--- config.mk ---
export PLATFORM = asap7
export DESIGN_NAME = hazard_issue_ctrl
export DESIGN_NICKNAME = d
export VERILOG_FILES = /design/src/rtl/hazard_issue_ctrl.sv
export SDC_FILE = /design/constraint.sdc
export NUM_CORES = 1
export LEC_CHECK = 0
export BUFFER_PORTS_ARGS = -buffer_cell BUFx2_ASAP7_75t_R
export CORE_MARGIN = 1
export CORE_UTILIZATION = 60
export CORNER = BC
export DETAILED_ROUTE_END_ITERATION = 7
export GPL_TIMING_DRIVEN = 0
export PLACE_DENSITY = 0.93
export SYNTH_ARGS = -nofsm -noshare
export SYNTH_HDL_FRONTEND = slang
export SYNTH_SLANG_ARGS = --single-unit
export TNS_END_PERCENT = 1
--- constraint.sdc ---
# times in ps, capacitances in fF
create_clock -name clk_i -period 462 [get_ports clk_i]
set_input_delay 46.2 -clock clk_i [delete_from_list [all_inputs] [get_ports clk_i]]
set_output_delay 46.2 -clock clk_i [all_outputs]
set_load 3 [all_outputs]
--- src/rtl/hazard_issue_ctrl.sv ---
// Issue-stage hazard controller: tracks EX/MEM shadow stages and decides
// bubble, IF/ID hold, PC write and flush for the instruction in ID.
module hazard_issue_ctrl (
  input  logic        clk_i,
  input  logic        rst_i,
  input  logic        start_i,
  input  logic [6:0]  ID_Op_i,
  input  logic [4:0]  ID_RS1_i,
  input  logic [4:0]  ID_RS2_i,
  input  logic [4:0]  ID_RD_i,
  input  logic        Branch_taken_i,
  input  logic        MemStall_i,
  output logic        NoOp_o,
  output logic        Stall_o,
  output logic        PCWrite_o,
  output logic        Flush_o,
  output logic [15:0] StallCnt_o
);

  localparam logic [6:0] OP_R   = 7'b0110011;
  localparam logic [6:0] OP_I   = 7'b0010011;
  localparam logic [6:0] OP_LW  = 7'b0000011;
  localparam logic [6:0] OP_SW  = 7'b0100011;
  localparam logic [6:0] OP_BEQ = 7'b1100011;

  typedef enum logic [1:0] {
    S_IDLE    = 2'd0,
    S_RUN     = 2'd1,
    S_MEMWAIT = 2'd2
  } state_t;

  state_t      r_state;
  logic        r_ex_rw, r_ex_mr, r_mem_rw, r_mem_mr;
  logic [4:0]  r_ex_rd, r_mem_rd;
  logic [15:0] r_cnt;

  logic w_use1, w_use2, w_wr, w_mr, w_beq;
  logic w_lu, w_bh, w_active;

  // Opcode class decode of the ID instruction
  always_comb begin
    w_use1 = 1'b0;
    w_use2 = 1'b0;
    w_wr   = 1'b0;
    w_mr   = 1'b0;
    w_beq  = 1'b0;
    case (ID_Op_i)
      OP_R:    begin w_use1 = 1'b1; w_use2 = 1'b1; w_wr = 1'b1; end
      OP_I:    begin w_use1 = 1'b1; w_wr = 1'b1; end
      OP_LW:   begin w_use1 = 1'b1; w_wr = 1'b1; w_mr = 1'b1; end
      OP_SW:   begin w_use1 = 1'b1; w_use2 = 1'b1; end
      OP_BEQ:  begin w_use1 = 1'b1; w_use2 = 1'b1; w_beq = 1'b1; end
      default: begin w_use1 = 1'b0; end
    endcase
  end

  // Load-use and branch-operand hazard detection; x0 never conflicts
  always_comb begin
    w_lu = r_ex_mr && (r_ex_rd != 5'd0) &&
           ((w_use1 && (r_ex_rd == ID_RS1_i)) || (w_use2 && (r_ex_rd == ID_RS2_i)));
    w_bh = w_beq && (
           (r_ex_rw && (r_ex_rd != 5'd0) &&
            ((r_ex_rd == ID_RS1_i) || (r_ex_rd == ID_RS2_i))) ||
           (r_mem_mr && (r_mem_rd != 5'd0) &&
            ((r_mem_rd == ID_RS1_i) || (r_mem_rd == ID_RS2_i))));
    w_active = (r_state != S_IDLE);
  end

  // Control outputs, priority: idle, memory stall, hazard, taken branch, normal
  always_comb begin
    NoOp_o    = 1'b0;
    Stall_o   = 1'b0;
    PCWrite_o = 1'b1;
    Flush_o   = 1'b0;
    if (!w_active) begin
      NoOp_o    = 1'b1;
      Stall_o   = 1'b1;
      PCWrite_o = 1'b0;
    end else if (MemStall_i) begin
      Stall_o   = 1'b1;
      PCWrite_o = 1'b0;
    end else if (w_lu || w_bh) begin
      NoOp_o    = 1'b1;
      Stall_o   = 1'b1;
      PCWrite_o = 1'b0;
    end else if (w_beq && Branch_taken_i) begin
      Flush_o   = 1'b1;
    end else begin
      Flush_o   = 1'b0;
    end
  end

  assign StallCnt_o = r_cnt;

  // FSM, shadow pipeline and saturating stall counter
  always_ff @(posedge clk_i or posedge rst_i) begin
    if (rst_i) begin
      r_state  <= S_IDLE;
      r_ex_rw  <= 1'b0;
      r_ex_mr  <= 1'b0;
      r_ex_rd  <= 5'd0;
      r_mem_rw <= 1'b0;
      r_mem_mr <= 1'b0;
      r_mem_rd <= 5'd0;
      r_cnt    <= 16'd0;
    end else begin
      case (r_state)
        S_IDLE:    r_state <= start_i ? S_RUN : S_IDLE;
        S_RUN:     r_state <= MemStall_i ? S_MEMWAIT : S_RUN;
        S_MEMWAIT: r_state <= MemStall_i ? S_MEMWAIT : S_RUN;
        default:   r_state <= S_IDLE;
      endcase
      if (!w_active) begin
        r_ex_rw  <= 1'b0;
        r_ex_mr  <= 1'b0;
        r_ex_rd  <= 5'd0;
        r_mem_rw <= 1'b0;
        r_mem_mr <= 1'b0;
        r_mem_rd <= 5'd0;
      end else if (!MemStall_i) begin
        r_mem_rw <= r_ex_rw;
        r_mem_mr <= r_ex_mr;
        r_mem_rd <= r_ex_rd;
        r_ex_rw  <= NoOp_o ? 1'b0 : w_wr;
        r_ex_mr  <= NoOp_o ? 1'b0 : w_mr;
        r_ex_rd  <= NoOp_o ? 5'd0 : ID_RD_i;
      end
      if (w_active && Stall_o && (r_cnt != 16'hFFFF)) begin
        r_cnt <= r_cnt + 16'd1;
      end
    end
  end

endmodule

--- asap7_excerpts/config.mk ---
# Excerpt of asap7/config.mk
# The design's config.mk overrides what is set with ?=.
export DONT_USE_CELLS          = *x1p*_ASAP7* *xp*_ASAP7*
export DONT_USE_CELLS          += SDF* ICG*
export PLACE_DENSITY ?= 0.60
export MIN_ROUTING_LAYER       ?= M2
export MIN_CLK_ROUTING_LAYER   ?= M4
export MAX_ROUTING_LAYER       ?= M7
--- asap7_excerpts/tech.lef ---
# Excerpt of asap7/lef/asap7_tech_1x_201209.lef
LAYER M1
  TYPE ROUTING ;
  DIRECTION VERTICAL ;
  PITCH 0.036 ;
  WIDTH 0.018 ;
END M1
LAYER M2
  TYPE ROUTING ;
  DIRECTION HORIZONTAL ;
  WIDTH 0.018 ;
  PITCH 0.045 0.036 ;
END M2
LAYER M3
  TYPE ROUTING ;
  DIRECTION VERTICAL ;
  PITCH 0.036 ;
  WIDTH 0.018 ;
END M3
LAYER M4
  TYPE ROUTING ;
  DIRECTION HORIZONTAL ;
  PITCH 0.048 ;
  WIDTH 0.024 ;
END M4
LAYER M5
  TYPE ROUTING ;
  DIRECTION VERTICAL ;
  PITCH 0.048 ;
  WIDTH 0.024 ;
END M5
LAYER M6
  TYPE ROUTING ;
  DIRECTION HORIZONTAL ;
  PITCH 0.064 ;
  WIDTH 0.032 ;
END M6
LAYER M7
  TYPE ROUTING ;
  DIRECTION VERTICAL ;
  PITCH 0.064 ;
  WIDTH 0.032 ;
  TYPE ROUTING ;
  DIRECTION VERTICAL ;
END M7
# Excerpt of asap7/lef/asap7sc7p5t_28_R_1x_220121a.lef
SITE asap7sc7p5t
  CLASS CORE ;
  SIZE 0.054 BY 0.270 ;
END asap7sc7p5t
--- asap7_excerpts/setRC.tcl ---
# Excerpt of asap7/setRC.tcl
# kohm/um and fF/um, for estimates until the routed wires are extracted.
set_layer_rc -layer M2 -resistance 4.62311E-02 -capacitance 1.84542E-01
set_layer_rc -layer M3 -resistance 3.63251E-02 -capacitance 1.53955E-01
set_layer_rc -layer M4 -resistance 2.03083E-02 -capacitance 1.89434E-01
set_layer_rc -layer M5 -resistance 1.93005E-02 -capacitance 1.71593E-01
set_layer_rc -layer M6 -resistance 1.18619E-02 -capacitance 1.76146E-01
set_layer_rc -layer M7 -resistance 1.25311E-02 -capacitance 1.47030E-01
set_wire_rc -signal -resistance 3.23151E-02 -capacitance 1.73323E-01
set_wire_rc -clock -resistance 5.13971E-02 -capacitance 1.44549E-01
--- asap7_excerpts/cells.lib ---
/* An excerpt, not the whole library; the values are those that the flow read. It holds, for a
   selection of cell families, the type with the most total area after synthesis (run 1). It also
   covers part of the worst setup path after layout (run 1). Delay tables are given for some arcs of
   that path. The other tables are samples, cut to their first index points. Units and nominal
   conditions, the same in each file, are given once. Everything else is left out. */
/* asap7/lib/NLDM/asap7sc7p5t_INVBUF_RVT_FF_nldm_220122.lib.gz */
library (asap7sc7p5t_INVBUF_RVT_FF_nldm_211120) {
  delay_model : table_lookup;
  capacitive_load_unit (1,ff);
  leakage_power_unit : "1pW";
  time_unit : "1ps";
  voltage_unit : "1V";
  input_threshold_pct_fall : 50;
  input_threshold_pct_rise : 50;
  nom_temperature : 0;
  nom_voltage : 0.77;
  output_threshold_pct_fall : 50;
  output_threshold_pct_rise : 50;
  slew_lower_threshold_pct_fall : 10;
  slew_lower_threshold_pct_rise : 10;
  slew_upper_threshold_pct_fall : 90;
  slew_upper_threshold_pct_rise : 90;
  operating_conditions (PVT_0P77V_0C) {
    process : 1;
    temperature : 0;
    voltage : 0.77;
  }
  lu_table_template (delay_template_7x7_x1) {
    variable_1 : input_net_transition;
    variable_2 : total_output_net_capacitance;
  }
  cell (BUFx2_ASAP7_75t_R) {
    area : 0.0729;
    pin (Y) {
      direction : output;
      function : "A";
      max_capacitance : 92.16;
      timing () {
        related_pin : "A";
        timing_sense : positive_unate;
        timing_type : combinational;
        cell_rise (delay_template_7x7_x1) {
          index_1 ("5, 10, 20, 40, 80, 160, 320");
          index_2 ("1.44, 2.88, 5.76, 11.52, 23.04, 46.08, 92.16");
          values ( \
            "12.833, 15.1458, 19.2469, 27.0069, 42.2618, 72.6543, 133.354", \
            "14.375, 16.6819, 20.7855, 28.5441, 43.7948, 74.1835, 134.892", \
            "17.1077, 19.4002, 23.4934, 31.2509, 46.5124, 76.8973, 137.61", \
            "20.8177, 23.184, 27.2907, 35.1222, 50.3904, 80.7705, 141.482", \
            "25.6039, 28.1015, 32.3042, 40.0777, 55.4388, 85.8452, 146.558", \
            "31.6728, 34.398, 38.8072, 46.5747, 61.8341, 92.0182, 152.527", \
            "38.4882, 41.6179, 46.4592, 54.3858, 69.8277, 100.137, 160.306" \
          );
        }
      }
    }
    pin (A) {
      direction : input;
      capacitance : 0.577042;
    }
  }
  cell (INVx1_ASAP7_75t_R) {
    area : 0.04374;
    leakage_power () {
      value : 32.6162;
    }
    pin (Y) {
      direction : output;
      function : "!A";
      max_capacitance : 46.08;
    }
    pin (A) {
      direction : input;
      capacitance : 0.683716;
    }
  }
}
/* asap7/lib/NLDM/asap7sc7p5t_SIMPLE_RVT_FF_nldm_211120.lib.gz */
library (asap7sc7p5t_SIMPLE_RVT_FF_nldm_250407) {
  lu_table_template (delay_template_7x7) {
    variable_1 : input_net_transition;
    variable_2 : total_output_net_capacitance;
  }
  cell (AND5x1_ASAP7_75t_R) {
    area : 0.11664;
    pin (Y) {
      direction : output;
      function : "(A * B * C * D * E)";
      max_capacitance : 368.64;
      timing () {
        related_pin : "E";
        timing_sense : positive_unate;
        timing_type : combinational;
        cell_rise (delay_template_7x7) {
          index_1 ("5, 10, 20, 40, 80, 160, 320");
          index_2 ("5.76, 11.52, 23.04, 46.08, 92.16, 184.32, 368.64");
          values ( \
            "43.2578, 59.1709, 89.6439, 150.047, 270.696, 511.982, 994.54", \
            "43.8972, 59.8088, 90.289, 150.695, 271.353, 512.637, 995.199", \
            "44.9093, 60.8201, 91.3055, 151.713, 272.375, 513.65, 996.222", \
            "46.409, 62.3741, 92.8587, 153.265, 273.958, 515.273, 997.767", \
            "48.3382, 64.4848, 95.0437, 155.468, 276.129, 517.412, 999.794", \
            "50.8556, 67.048, 97.7565, 158.387, 279.02, 520.261, 1002.79", \
            "53.7411, 70.4502, 101.435, 162.136, 283.054, 524.286, 1006.66" \
          );
        }
      }
    }
    pin (A) {
      direction : input;
      capacitance : 0.565781;
    }
    pin (B) {
      direction : input;
      capacitance : 0.521039;
    }
    pin (C) {
      direction : input;
      capacitance : 0.519626;
    }
    pin (D) {
      direction : input;
      capacitance : 0.519304;
    }
    pin (E) {
      direction : input;
      capacitance : 0.560405;
    }
  }
  cell (NAND2x1_ASAP7_75t_R) {
    area : 0.08748;
    cell_leakage_power : 73.0228;
    leakage_power () {
      value : 73.0228;
    }
    pin (Y) {
      direction : output;
      function : "(!A) + (!B)";
      max_capacitance : 46.08;
    }
    pin (A) {
      direction : input;
      capacitance : 1.07898;
    }
    pin (B) {
      direction : input;
      capacitance : 1.08055;
    }
  }
  cell (XNOR2x2_ASAP7_75t_R) {
    area : 0.16038;
    cell_leakage_power : 154.365;
    leakage_power () {
      value : 154.365;
    }
    pin (Y) {
      direction : output;
      function : "(A * B) + (!A * !B)";
      max_capacitance : 92.16;
    }
    pin (A) {
      direction : input;
      capacitance : 1.08224;
    }
    pin (B) {
      direction : input;
      capacitance : 1.01434;
    }
  }
}
/* asap7/lib/NLDM/asap7sc7p5t_SEQ_RVT_FF_nldm_220123.lib */
library (asap7sc7p5t_SEQ_RVT_FF_nldm_220123) {
  power_lut_template (passive_power_template_7x1) {
    variable_1 : input_transition_time;
  }
  cell (DFFASRHQNx1_ASAP7_75t_R) {
    area : 0.37908;
    leakage_power () {
      value : 190.671;
    }
    pin (QN) {
      direction : output;
      function : "IQN";
      max_capacitance : 46.08;
    }
    pin (CLK) {
      direction : input;
      capacitance : 0.503152;
      internal_power () {
        when : "(!D * !RESETN * !SETN * !QN)";
        rise_power (passive_power_template_7x1) {
          index_1 ("5, 10");
          values ( \
            "0.3345, 0.32966" \
          );
        }
      }
    }
    pin (D) {
      direction : input;
      capacitance : 0.623429;
    }
    pin (RESETN) {
      direction : input;
      capacitance : 0.802909;
    }
    pin (SETN) {
      direction : input;
      capacitance : 1.16446;
    }
    ff (IQN,IQNN) {
      clear : "!SETN";
      clocked_on : "CLK";
      next_state : "!D";
      preset : "!RESETN";
    }
  }
}
# == Word-level counts from Yosys, hierarchy flattened ==
# Index checks and enable logic that the tools add are counted.
# op_classes
n_reduce_logical,25
addsub,1
eq_ne,13
n_mux,33
# ops
cell,count
two-way mux 1 bit,26
two-way mux 5 bit,5
== test 5 bit,4
adder 16 x 1 -> 16 bit (second input constant),1
!= test 16 bit (second input constant),1
== test 7 x 6 -> 1 bit (second input constant),2
logical AND 1 bit,12
nonzero test 5 bit,2
== test 7 x 2 -> 1 bit (second input constant),1
== test 7 x 5 -> 1 bit (second input constant),1
== test 7 bit (second input constant),1
OR reduction 3 bit,2
logical OR 1 bit,5
OR reduction 5 bit,1
one-hot mux 2 bit (2 select lines),1
== test 2 x 1 -> 1 bit (second input constant),1
== test 2 bit (second input constant),1
logical NOT 2 bit,1
two-way mux 2 bit,1
!= test 2 bit (second input constant),1
nonzero test 2 bit,1
OR reduction 2 bit,1
# word_totals
word_cells,79
regBits,31
out_inout_bits,20
input_bits,27

# == Longest topological paths before layout ==
# Gate-level depths: netlist (run 1).
# depth
ltp_word,13
mapped_depth,9
depth_no_buf,7

# == Worst setup path before layout (run 1) ==
# No wires, ideal clock.
# synth_timing
path_kind,register to register
from,register r_cnt[1] (netlist: StallCnt_o[1])
to,register r_cnt[9] (netlist: StallCnt_o[9])
path_slack_ps,204.0
period_less_slack_ps,258.0
n_path_buf,2
setup_ps,15.4
required_time_ps,446.6
path_stages_with_launch,10
arrival_time_ps,242.6
cell_sequence,DFFASRHQNx1 > OR4x1 > OR4x1 > BUFx3 > OR5x1 > NAND2x1 > AO21x2 > BUFx6f > OR4x1 > XNOR2x1
# synth_between
elab_chain_cells,2
word_cells_on_any_way,3
classes_between,1 x add/sub; 1 x eq/ne; 1 x reduce/logical
# synth_rtl
item,line,rtl
"start, declared",35,logic [15:0] r_cnt;
"start signal, assigned",129,r_cnt <= r_cnt + 16'd1;
branches (longest 2 deep; another with adder 16 x 1 -> 16 bit),--,
# Several ways; the timed one is not identified.
# A chain may end at the register's enable or synchronous reset.

# == Worst setup path in the final report (run 1) ==
# layout_timing
from,register r_ex_rd[1]
to,output port Flush_o
# layout_between
elab_chain_cells,9
word_cells_on_any_way,17
classes_between,2 x eq/ne; 3 x mux; 12 x reduce/logical
# layout_rtl
item,line,rtl
"start, declared",34,"logic [4:0] r_ex_rd, r_mem_rd;"
"start signal, assigned",126,r_ex_rd <= NoOp_o ? 5'd0 : ID_RD_i;
== test 5 bit or nonzero test 5 bit (tied branches),--,
logical OR 1 bit or logical AND 1 bit (tied branches),"63, 62",
logical AND 1 bit,62,(r_ex_rw && (r_ex_rd != 5'd0) &&
logical OR 1 bit,63,((r_ex_rd == ID_RS1_i) || (r_ex_rd == ID_RS2_i))) ||
logical AND 1 bit,61,w_bh = w_beq && (
logical OR 1 bit *,82,end else if (w_lu || w_bh) begin
two-way mux 1 bit *,82,
two-way mux 1 bit *,79,end else if (MemStall_i) begin
two-way mux 1 bit *,75,if (!w_active) begin
"end, declared",16,"output logic Flush_o,"
# Mark *: on every way between the ends. The rest lies on a longest branch, timed or not.

# == Use of the excerpt's cells after synthesis (run 1) ==
# synth_cell_usage
cell,count,area_um2
DFFASRHQNx1,31,11.751
XNOR2x2,18,2.887
INVx1,33,1.443
NAND2x1,15,1.312
AND5x1,3,0.350
BUFx2,3,0.219
types not in the excerpt (22),98,11.154
total,201,29.116

# == Cell delays on the worst setup path of the routed design (run 1) ==
# Extracted parasitics: loads include the wires, and delays are computed at the effective capacitance, not at the whole load.
# layout_launch
path_kind,register to output
launch_clk_at_ps,36.7
# layout_arcs
cell,arc,edge_in_out,wire_delay_in_ps,input_slew_ps,output_load_fF,cell_delay_ps
DFFASRHQNx1,CLK to QN,rise to rise,0.0,21.1,6.45,62.1
AND5x1,C to Y,rise to rise,0.3,49.0,3.47,41.7
OR3x1,C to Y,rise to rise,0.3,28.7,1.45,18.2
OAI22x1,A2 to Y,rise to fall,0.1,11.5,1.50,10.4
AOI22x1,A1 to Y,fall to rise,0.2,15.2,5.84,25.0
AND2x2,B to Y,rise to rise,0.6,41.9,4.64,27.4
AND5x1,E to Y,rise to rise,0.7,19.3,0.59,30.6
BUFx2,A to Y,rise to rise,0.0,11.5,3.13,17.3
# layout_path_end
arrival_time_ps,271.9
required_time_ps,415.8
path_slack_ps,143.9

==> results of run 1 <==
==> stage by stage <==
stage / instance area [um^2] / util [%]
floorplan: 30.4 / -
global placement: 35.2 / 75.4
detailed placement: 35.2 / 75.4
CTS: 36.0 / 77.1
global route: 36.0 / 77.1
finish: 36.0 / 77.1
==> worst min path at each step <==
stage                          start       to  cells past startpoint  slack [ps]
final                     ID_Op_i[5]  r_ex_mr                      3          27
after global routing      ID_Op_i[5]  r_ex_mr                      3          25
after CTS                 ID_Op_i[5]  r_ex_mr                      3          27
after detailed placement     r_ex_rw  r_ex_rw                      1          39
after global placement       r_ex_rw  r_ex_rw                      1          38
after floorplan              r_ex_rw  r_ex_rw                      1          37
==> worst max-delay path: cells and delay by family (launching register included) <==
family | cells | cell delay [ps]
AOI/OAI and AO/OA | 2 | 35
buffers and inverters | 1 | 17
DFF | 1 | 62
and+or+nand+nor | 4 | 118
==> logic make-up after synthesis <==
| kind of cell | Yosys count |
|---|---|
| xor+xnor | 33 |
| flops | 31 |
| buf+inv | 38 |
| compound gates | 27 |
| simple gates | 71 |
| other cells | 1 |
==> Yosys cell counts, drive strengths merged <==
| cell | n | area share (%) |
|---|---|---|
| XOR2 | 4 | 2.2 |
| AO32 | 5 | 2.0 |
| NAND2 | 15 | 4.5 |
| OA211 | 9 | 3.6 |
| DFFASRHQN | 31 | 40 |
| AOI22 | 1 | 0.50 |
| BUF | 5 | 1.6 |
| NOR2 | 2 | 0.60 |
| NAND3 | 1 | 0.55 |
| AND4 | 4 | 1.4 |
| OAI21 | 5 | 2.0 |
| OR2 | 3 | 0.90 |
| OR5 | 9 | 3.6 |
| AND3 | 1 | 0.30 |
| OR4 | 10 | 3.5 |
| AO21 | 3 | 0.95 |
| XNOR2 | 29 | 17 |
| OA21 | 2 | 0.70 |
| INV | 33 | 5.0 |
| AND2 | 13 | 3.9 |
| TIEHI | 1 | 0.15 |
| OAI22 | 2 | 1.0 |
| AND5 | 3 | 1.2 |
| OR3 | 10 | 3.0 |
==> final cells by class <==
cell class,count,area [um^2],area share [%]
clock inverters,1,0.0875,0.243
plain buffers,5,0.452,1.26
repair buffers,45,3.28,9.12
tie cells,31,1.36,3.77
multi-input cells,131,15.4,42.9
well taps,50,1.46,4.05
flip-flops and latches,31,11.8,32.7
inverters,33,1.44,4.01
clock buffers,7,0.714,1.99
==> sequential cells by signal (all words and copies together), names as in the netlist <==
| name | count |
|---|---|
| r_mem_mr | 1 |
| r_mem_rd | 5 |
| StallCnt_o | 16 |
| r_state | 2 |
| r_ex_rd | 5 |
| r_ex_rw | 1 |
| r_ex_mr | 1 |
==> metal layers <==
metal	track usage (%)	part of all wire [%]	vias up
M1	-	-	804
M6	0	0	0
M4	3.46	11	38
M5	4.45	6.5	0
M2	17.8	31	1150
M7	0	0	-
M3	19.7	51	147
==> power by group <==
group	switching [uW]	internal, uW	total, uW
combinational	159	189	348
sequential	63.4	162	225
clock	36.2	35.3	71.5
total	259	386	645
==> metrics.md, run 1 <==
| Metric | Value |
|---|---|
| Ant diodes | 0 |
| Clock Path Buffers | 2 |
| Finished Layout Cells | 334 |
| Setup violators final | 0 |
| Final setup TNS | 0 ps |
| DP Worst Slack | 188 ps |
| Tmin final | 318 ps |
| Area Growth Syn to Fin | 23.5% |
| Syn avg cell area | 0.145 um^2 |
| Worst setup startpoint | r_ex_rd[1] |
| CP cell instances | AND5x1 > OR3x1 > OAI22x1 > AOI22x1 > AND2x2 > AND5x1 > BUFx2 |
| Transition time of the tightest slew-check pin | 186 ps |
| Most common cell after layout, fill and taps aside | BUFx2 |
| M2 WL | 179 um |
| # Max-Cap Violations | 0 |
| Fill count | 216 |
| Largest net degree at the start of global routing | 32 |
| Input/output buffers | 45 |
| Reg2reg setup slack | 185 ps |
| Placed cells | 326 |
| Share of cells above drive strength 1 | 38.0% |
| Clock skew | 3.27 ps |
| RR Endpoint | StallCnt_o[6] |
| Post-synthesis sequential area ratio | 40.4% |
| CP Max Fanout | 8 |
| Cell area after synthesis | 29.1 um^2 |
| CTS Sinks | 31 |
| Leak Pwr | 0.0195 uW |
| Gates resized, CTS repair | 0 |
| Vias in the first global route | 2103 |
| Total track usage | under 10% |
| Cell area power density | 17900 nW/um^2 |
| Final antenna-violating net count | 0 |
| Worst hold slack | 27.3 ps |
| IO Pins | 47 |
| Routed WL per cell | 1.71 um |
| Via density | 6.40 |
| Critical Path RT | 416 ps |
| H-tree levels | 2 |
| M4 wire len | 60 um |
| Crit-path slowest cell | DFFASRHQNx1 |
| Largest family of logic cells by synthesized area | simple AND/OR/NAND/NOR gates |
| CTS tree | built |
| Post-DP HPWL | 447 um |
| Vert. Die Dim | about 9 um |
| Xor/xnor share of the synthesized area | 18.7% |
| Post-route DRC | 0 |
| HP Class | in2reg |
| Worst-path clk slew | 22 ps |
| Skew-Pair Late Insertion Delay | 38 ps |
| Die X | 8.97 um |
| Worst setup SP type | flop |
| Gr ovfl total | 0 |
| GP Congestion | around 0.54 |
| Highest Clock Rate | 3.14 GHz |
| Starting Density | a little over three fifths |
| Initial DRT Pass Iterations | 3 |
| Simple-gate share of the synthesized area | between 20% and 30% |
| Via count | 2139 |
| Worst Reg-to-Reg Cells | 9 |
| CP arrival | 272 ps |
| Critical path's most frequent cell | AND5x1 |
| # nets final | 310 |
| Slew margin rel. | 41.8% |
| #FFs+latches synth | 31 |
| DRT iter0 DRCs | between 50 and 60 |
| Syn Inst Count | 201 |
| Crit path kind | reg2out |
| Setup crit end kind | primary output |
| R2r startpoint | StallCnt_o[0] |
| # hold bufs at CTS | 0 |
| Full die area | 80.4 um^2 |
| Synth cell types | 28 |
| Routed wl M3 | 292 um |
| RSZ-0062 raised after global routing | false |
| Total wire length | 570 um |
| Fin. max-slew vios | 0 |
| Post-synthesis adder-cell area fraction | 0% |
| First-pass GRT wire length | 923 um |
| Row Count | 25 |
| Core region area | 46.7 um^2 |
| Outcome | finished clean |
| Crit path largest cell delay | slightly above 60 ps |
| Ys Warns | 1 |
| Leading cell types in the layout, fill and taps excluded | 53 x BUFx2, 33 x INVx1, 31 x DFFASRHQNx1, 31 x TIEHIx1, 18 x XNOR2x2 |
| Crit share post-route | between 60% and 70% |
| Total Power | 645 uW |
| Critical path endpoint | Flush_o |
| VDD IR max | between 3000 and 4000 uV |
| Post-CTS setup buffers | 0 |
| CTS buffer count | 5 |
| Root Driver | BUFx2 |
| Final setup slack of the worst path | 144 ps |
| Compound-Gate Fraction of Synth Area | a little over a tenth |
| Hold Vio Cnt, Final | 0 |
(Power assumes the default switching activity.)
==> inputs of run 2 (changes only) <==
--- a/config.mk
+++ b/config.mk
@@ -7,11 +7,11 @@
 export LEC_CHECK = 0
 export BUFFER_PORTS_ARGS = -buffer_cell BUFx2_ASAP7_75t_R
 export CORE_MARGIN = 1
-export CORE_UTILIZATION = 60
+export CORE_UTILIZATION = 56
 export CORNER = BC
 export DETAILED_ROUTE_END_ITERATION = 7
 export GPL_TIMING_DRIVEN = 0
-export PLACE_DENSITY = 0.93
+export PLACE_DENSITY = 0.88
 export SYNTH_ARGS = -nofsm -noshare
 export SYNTH_HDL_FRONTEND = slang
 export SYNTH_SLANG_ARGS = --single-unit
==> constraint.sdc (replaced) <==
# times in ps, capacitances in fF
create_clock -name clk_i -period 294 [get_ports clk_i]
set_input_delay 29.4 -clock clk_i [delete_from_list [all_inputs] [get_ports clk_i]]
set_output_delay 29.4 -clock clk_i [all_outputs]
set_load 3 [all_outputs]
==> metrics.md, run 2 (same netlist as run 1, synthesis figures left out) <==
| Metric | Value |
|---|---|
| Outcome | finished clean |
| H-tree levels | 2 |
| Reg2reg setup slack | 13 ps |
| Clock power share | 11.2% |
| Clock skew | 3.76 ps |
| Input/output buffers | 45 |
| Post-DP HPWL | 430 um |
| Crit path kind | reg2out |
| DP Worst Slack | 21.1 ps |
| Hold_sp | ID_Op_i[5] |
| Setup crit end kind | primary output |
| Setup violators final | 0 |
| Vias in the first global route | 2115 |
| Die X | 9.21 um |
| Cell area power density | 28400 nW/um^2 |
| WP buf/inv | 1 |
| Via density | 6.47 |
| Total track usage | 8.37% |
| Switch share | roughly 40% |
| Crit-path slowest cell | DFFASRHQNx1 |
| R2r startpoint | StallCnt_o[1] |
| Leading cell types in the layout, fill and taps excluded | 52 x BUFx2, 33 x INVx1, 31 x DFFASRHQNx1, 31 x TIEHIx1, 18 x XNOR2x2 |
| Starting Density | 57.7% |
| WHS Endpoint | r_ex_mr |
| Critical Path RT | roughly 260 ps |
| Largest net degree at the start of global routing | 32 |
| Worst-path clk slew | 22 ps |
| GP Congestion | 0.569 |
| Final setup TNS | 0 ps |
| Leak Pwr | 0.0206 uW |
| Skew-Pair Late Insertion Delay | between 30 and 40 ps |
| VDD IR max | 4680 uV |
| Combinational share of power | 55.8% |
| Fin. max-slew vios | 0 |
| Root Driver | BUFx2 |
| Tmin final | 289 ps |
| CTS tree | built |
| # nets final | roughly 320 |
| # Max-Cap Violations | 0 |
| Post-route DRC | 0 |
| Ant diodes | 0 |
| IO Pins | 47 |
| Worst Reg-to-Reg Cells | 9 |
| # hold bufs at CTS | 0 |
| Crit path largest cell delay | 56 ps |
| Final setup slack of the worst path | 5.25 ps |
| Worst setup SP type | flop |
| First-pass GRT wire length | a little over 900 um |
| Crit share post-route | 98.2% |
| CTS Sinks | 31 |
| Transition time of the tightest slew-check pin | just under 200 ps |
| Initial DRT Pass Iterations | 3 |
| Slew margin rel. | 38.8% |
| RR Endpoint | StallCnt_o[6] |
| Highest Clock Rate | 3.46 GHz |
| Via count | 2231 |
| Row Count | 26 |
| CTS buffer count | 5 |
| CP arrival | 259 ps |
| HP Class | in2reg |
| Gr ovfl total | 0 |
| Full die area | around 85 um^2 |
| Hold Vio Cnt, Final | 0 |
| WHS Path Cells | 3 |
| Max reg flops | 16 |
| DRT iter0 DRCs | 56 |
| CP delay by family, top | simple AND/OR/NAND/NOR gates |
| Routed WL per cell | 1.65 um |
| CP Max Fanout | 4 |
| Most common cell after layout, fill and taps aside | BUFx2 |
| Clock Path Buffers | 2 |
| Share of cells above drive strength 1 | approximately two fifths |
| Core region area | 50.4 um^2 |
| Area Growth Syn to Fin | 27.0% |
| Switch Pwr | slightly above 400 uW |
| Sequential share of power | 33.0% |
| CP cell instances | XNOR2x1 > OR5x1 > OR4x1 > OA211x2 > NAND2x2 > AND2x2 > BUFx2 |
| Vert. Die Dim | 9.21 um |
| Total wire length | about 570 um |
| Final antenna-violating net count | 0 |
| Cell-internal power | 639 uW |
-- run 2: power by group through the flow --
stage               clock (uW)  sequential (uW)  combinational, uW
global placement             0              356                538
CTS                        119              346                569
detailed placement           0              356                544
finish                     118              346                586
global route               123              353                607
floorplan                    0              343                454
-- run 2: routing by layer --
metal	routed length [um]	GRT usage, %
M7	0	0
M3	280	16.4
M4	65	3.61
M5	39	4.52
M6	0	0
M2	182	16.6
-- run 2: stage by stage --
step / std cells / power, uW / utilization (%) / cell area (um^2) / hold WS [ps]
5_1_grt: 345 / 1080 / 73.4 / 37.0 / 10.1
3_3_place_gp: 328 / 894 / 69.9 / 35.2 / 37.6
6_report: 345 / 1050 / 73.4 / 37.0 / 12.3
4_1_cts: 340 / 1030 / 72.4 / 36.5 / 11.1
2_1_floorplan: 231 / 797 / - / 30.4 / 36.3
3_5_place_dp: 328 / 900 / 69.9 / 35.2 / 39.2
-- run 2: cell type report --
class | count | area, um^2
plain buffers | 5 | 0.452
clock buffers | 7 | 0.773
clock inverters | 1 | 0.0729
fillers | 251 | 13.4
inverters | 33 | 1.44
multi-input cells | 131 | 15.5
flip-flops and latches | 31 | 11.8
well taps | 52 | 1.52
tie cells | 31 | 1.36
repair buffers | 54 | 4.08
-- run 2: worst max-delay path by stage --
stage | from | endpoint | slack [ps] | cells after the start
2_1_floorplan | StallCnt_o[1] | StallCnt_o[9] | 36 | 9
3_3_place_gp | StallCnt_o[1] | StallCnt_o[9] | 23 | 9
3_5_place_dp | StallCnt_o[1] | StallCnt_o[11] | 21 | 9
4_1_cts | r_ex_rd[0] | NoOp_o | 0.9 | 7
5_1_grt | r_ex_rd[0] | NoOp_o | -2 | 7
6_report | r_ex_rd[4] | NoOp_o | 5 | 7
-- run 2: tightest hold or removal path: cells and delay by family --
kind / cells / cell delay [ps]
and+or+nand+nor: 1 / 15
buffers and inverters: 1 / 11
AOI/OAI and AO/OA: 1 / 7
-- run 2: repair_timing --
item                       CTS  global route
setup buffers                4             5
gates cloned                 0             0
resized for setup            1             2
setup endpoints to repair    2             2
pin swaps                    1             6
==> inputs of run 3 (changes only) <==
==> constraint.sdc (replaced) <==
# times in ps, capacitances in fF
create_clock -name clk_i -period 270 [get_ports clk_i]
set_input_delay 27 -clock clk_i [delete_from_list [all_inputs] [get_ports clk_i]]
set_output_delay 27 -clock clk_i [all_outputs]
set_load 3 [all_outputs]
==> metrics.md, run 3 (same netlist as run 1, synthesis figures left out) <==
| Metric | Value |
|---|---|
| Highest Clock Rate | 3.54 GHz |
| # nets final | 320 |
| CTS tree | built |
| Most common cell after layout, fill and taps aside | BUFx2 |
| Critical Path RT | 243 ps |
| VDD IR max | between 5000 and 6000 uV |
| Leading cell types in the layout, fill and taps excluded | 50 x BUFx2, 33 x INVx1, 31 x DFFASRHQNx1, 31 x TIEHIx1, 18 x XNOR2x2 |
| First-pass GRT wire length | 941 um |
| Worst-path clk slew | around 22 ps |
| Post-DP HPWL | between 400 and 500 um |
| Setup violators final | 6 |
| Clock skew | 3.22 ps |
| Setup crit end kind | primary output |
| Crit-path slowest cell | DFFASRHQNx1 |
| Area Growth Syn to Fin | 28.6% |
| Via count | about 2200 |
| Final setup slack of the worst path | -12.8 ps |
| Placed cells | 328 |
| M2 WL | 180 um |
| Ant diodes | 0 |
| # hold bufs at CTS | 0 |
| Crit path kind | reg2out |
| Max reg flops | 16 |
| Core region area | between 50 and 60 um^2 |
| CP Max Fanout | 4 |
| GP Congestion | 0.569 |
| Reg2reg setup slack | -0.7 ps |
| Final antenna-violating net count | 0 |
| Clock Path Buffers | 2 |
| CP cell instances | XNOR2x1 > OR5x1 > OR4x1 > OA211x2 > AND2x4 > AND5x2 > BUFx6f |
| CTS Sinks | 31 |
| Vias in the first global route | 2107 |
| # Max-Cap Violations | 0 |
| Tmin final | 283 ps |
| Fin. max-slew vios | 0 |
| Full die area | 84.8 um^2 |
| Total track usage | 8.59% |
| Largest net degree at the start of global routing | 32 |
| Skew-Pair Late Insertion Delay | 37 ps |
| H-tree levels | 2 |
| Transition time of the tightest slew-check pin | 194 ps |
| Crit share post-route | 105% |
| Input/output buffers | 45 |
| CP arrival | 256 ps |
| IO Pins | 47 |
| Finished Layout Cells | about 350 |
| Worst setup SP type | flop |
| Outcome | finished with violations |
| Vert. Die Dim | ~9 um |
| Starting Density | 57.7% |
| Failing checks | negative setup slack |
| Leak Pwr | 0.0211 uW |
| Slew margin rel. | just under 40% |
| Final setup TNS | -24.1 ps |
| Share of cells above drive strength 1 | 40.8% |
| Hold Vio Cnt, Final | 0 |
| Cell area power density | 30900 nW/um^2 |
| DR top layer | M5 |
| RSZ-0062 raised after global routing | true |
| Post-route DRC | 0 |
| HP Class | in2reg |
| Routed wl M3 | 284 um |
| Row Count | 26 |
| CTS buffer count | 5 |
| Crit path largest cell delay | approximately 56 ps |
| Via density | between 6 and 7 |
| Worst hold slack | 9.48 ps |
| Gr ovfl total | 0 |
| Root Driver | BUFx2 |
| DRT iter0 DRCs | 69 |
| Total wire length | 575 um |
| Initial DRT Pass Iterations | 3 |
| Die X | 9.21 um |
| M4 wire len | 70 um |
| Routed WL per cell | 1.66 um |
run 3: cell types whose count changed in the layout (fill, tap and decap cells not counted):
cell    delta
AND5x1     -1
AND5x2     +1
BUFx2      -2
BUFx6f     +3
run 3: critical path, delay by kind of cell (launching register included):
family	cells	cell delay, ps
simple gates	4	95
xor+xnor	1	22
flops	1	56
compound gates	1	30
buf+inv	1	13
run 3: where the power goes:
group	internal (uW)	total, uW	switching, uW
clock	68.3	128	59.9
sequential	277	378	101
combinational	360	649	290
run 3: metal layers:
layer / GRT usage (%) / up-vias
M1: - / 822
M2: 17.4 / 1176
M3: 16.8 / 167
M4: 3.61 / 37
M5: 4.42 / 0
M6: 0 / 0
M7: 0 / -
run 3: timing repair:
action / 4_1_cts / 5_1_grt
pin swaps: 14 / 8
setup endpoints to repair: 11 / 11
resized for setup: 9 / 0
setup buffers: 8 / 2
cloned: 0 / 0
run 3: per-stage QoR:
step | total power, uW | utilization [%] | instance area, um^2 | worst slack (ps)
after global placement | 973 | 69.9 | 35.2 | -1.01
final | 1160 | 74.3 | 37.5 | -12.8
after detailed placement | 980 | 69.9 | 35.2 | -2.86
after global routing | 1190 | 74.3 | 37.5 | -18.2
after floorplan | 868 | - | 30.4 | 12.0
after CTS | 1140 | 73.9 | 37.3 | -10.1
run 3: worst paths after layout:
| kind | startpoint | end | depth (start not counted) |
|---|---|---|---|
| worst max-delay path | r_ex_rd[4] | Flush_o | 7 |
| worst min-delay path | ID_Op_i[5] | r_ex_mr | 3 |
| worst max register to register | StallCnt_o[1] | StallCnt_o[12] | 9 |
| worst min register to register | r_ex_rw | r_ex_rw | 1 |
| max in group asynchronous | rst_i | StallCnt_o[10] | 2 |
| min in group asynchronous | rst_i | r_ex_rw | 2 |
run 3: final cells by class:
cell class / instances / area, um^2
repair buffers: 55 / 4.32
well taps: 52 / 1.52
inverters: 33 / 1.44
flip-flops and latches: 31 / 11.8
clock inverters: 1 / 0.0729
fillers: 253 / 13.0
clock buffers: 7 / 0.773
plain buffers: 5 / 0.510
multi-input cells: 131 / 15.7
tie cells: 31 / 1.36
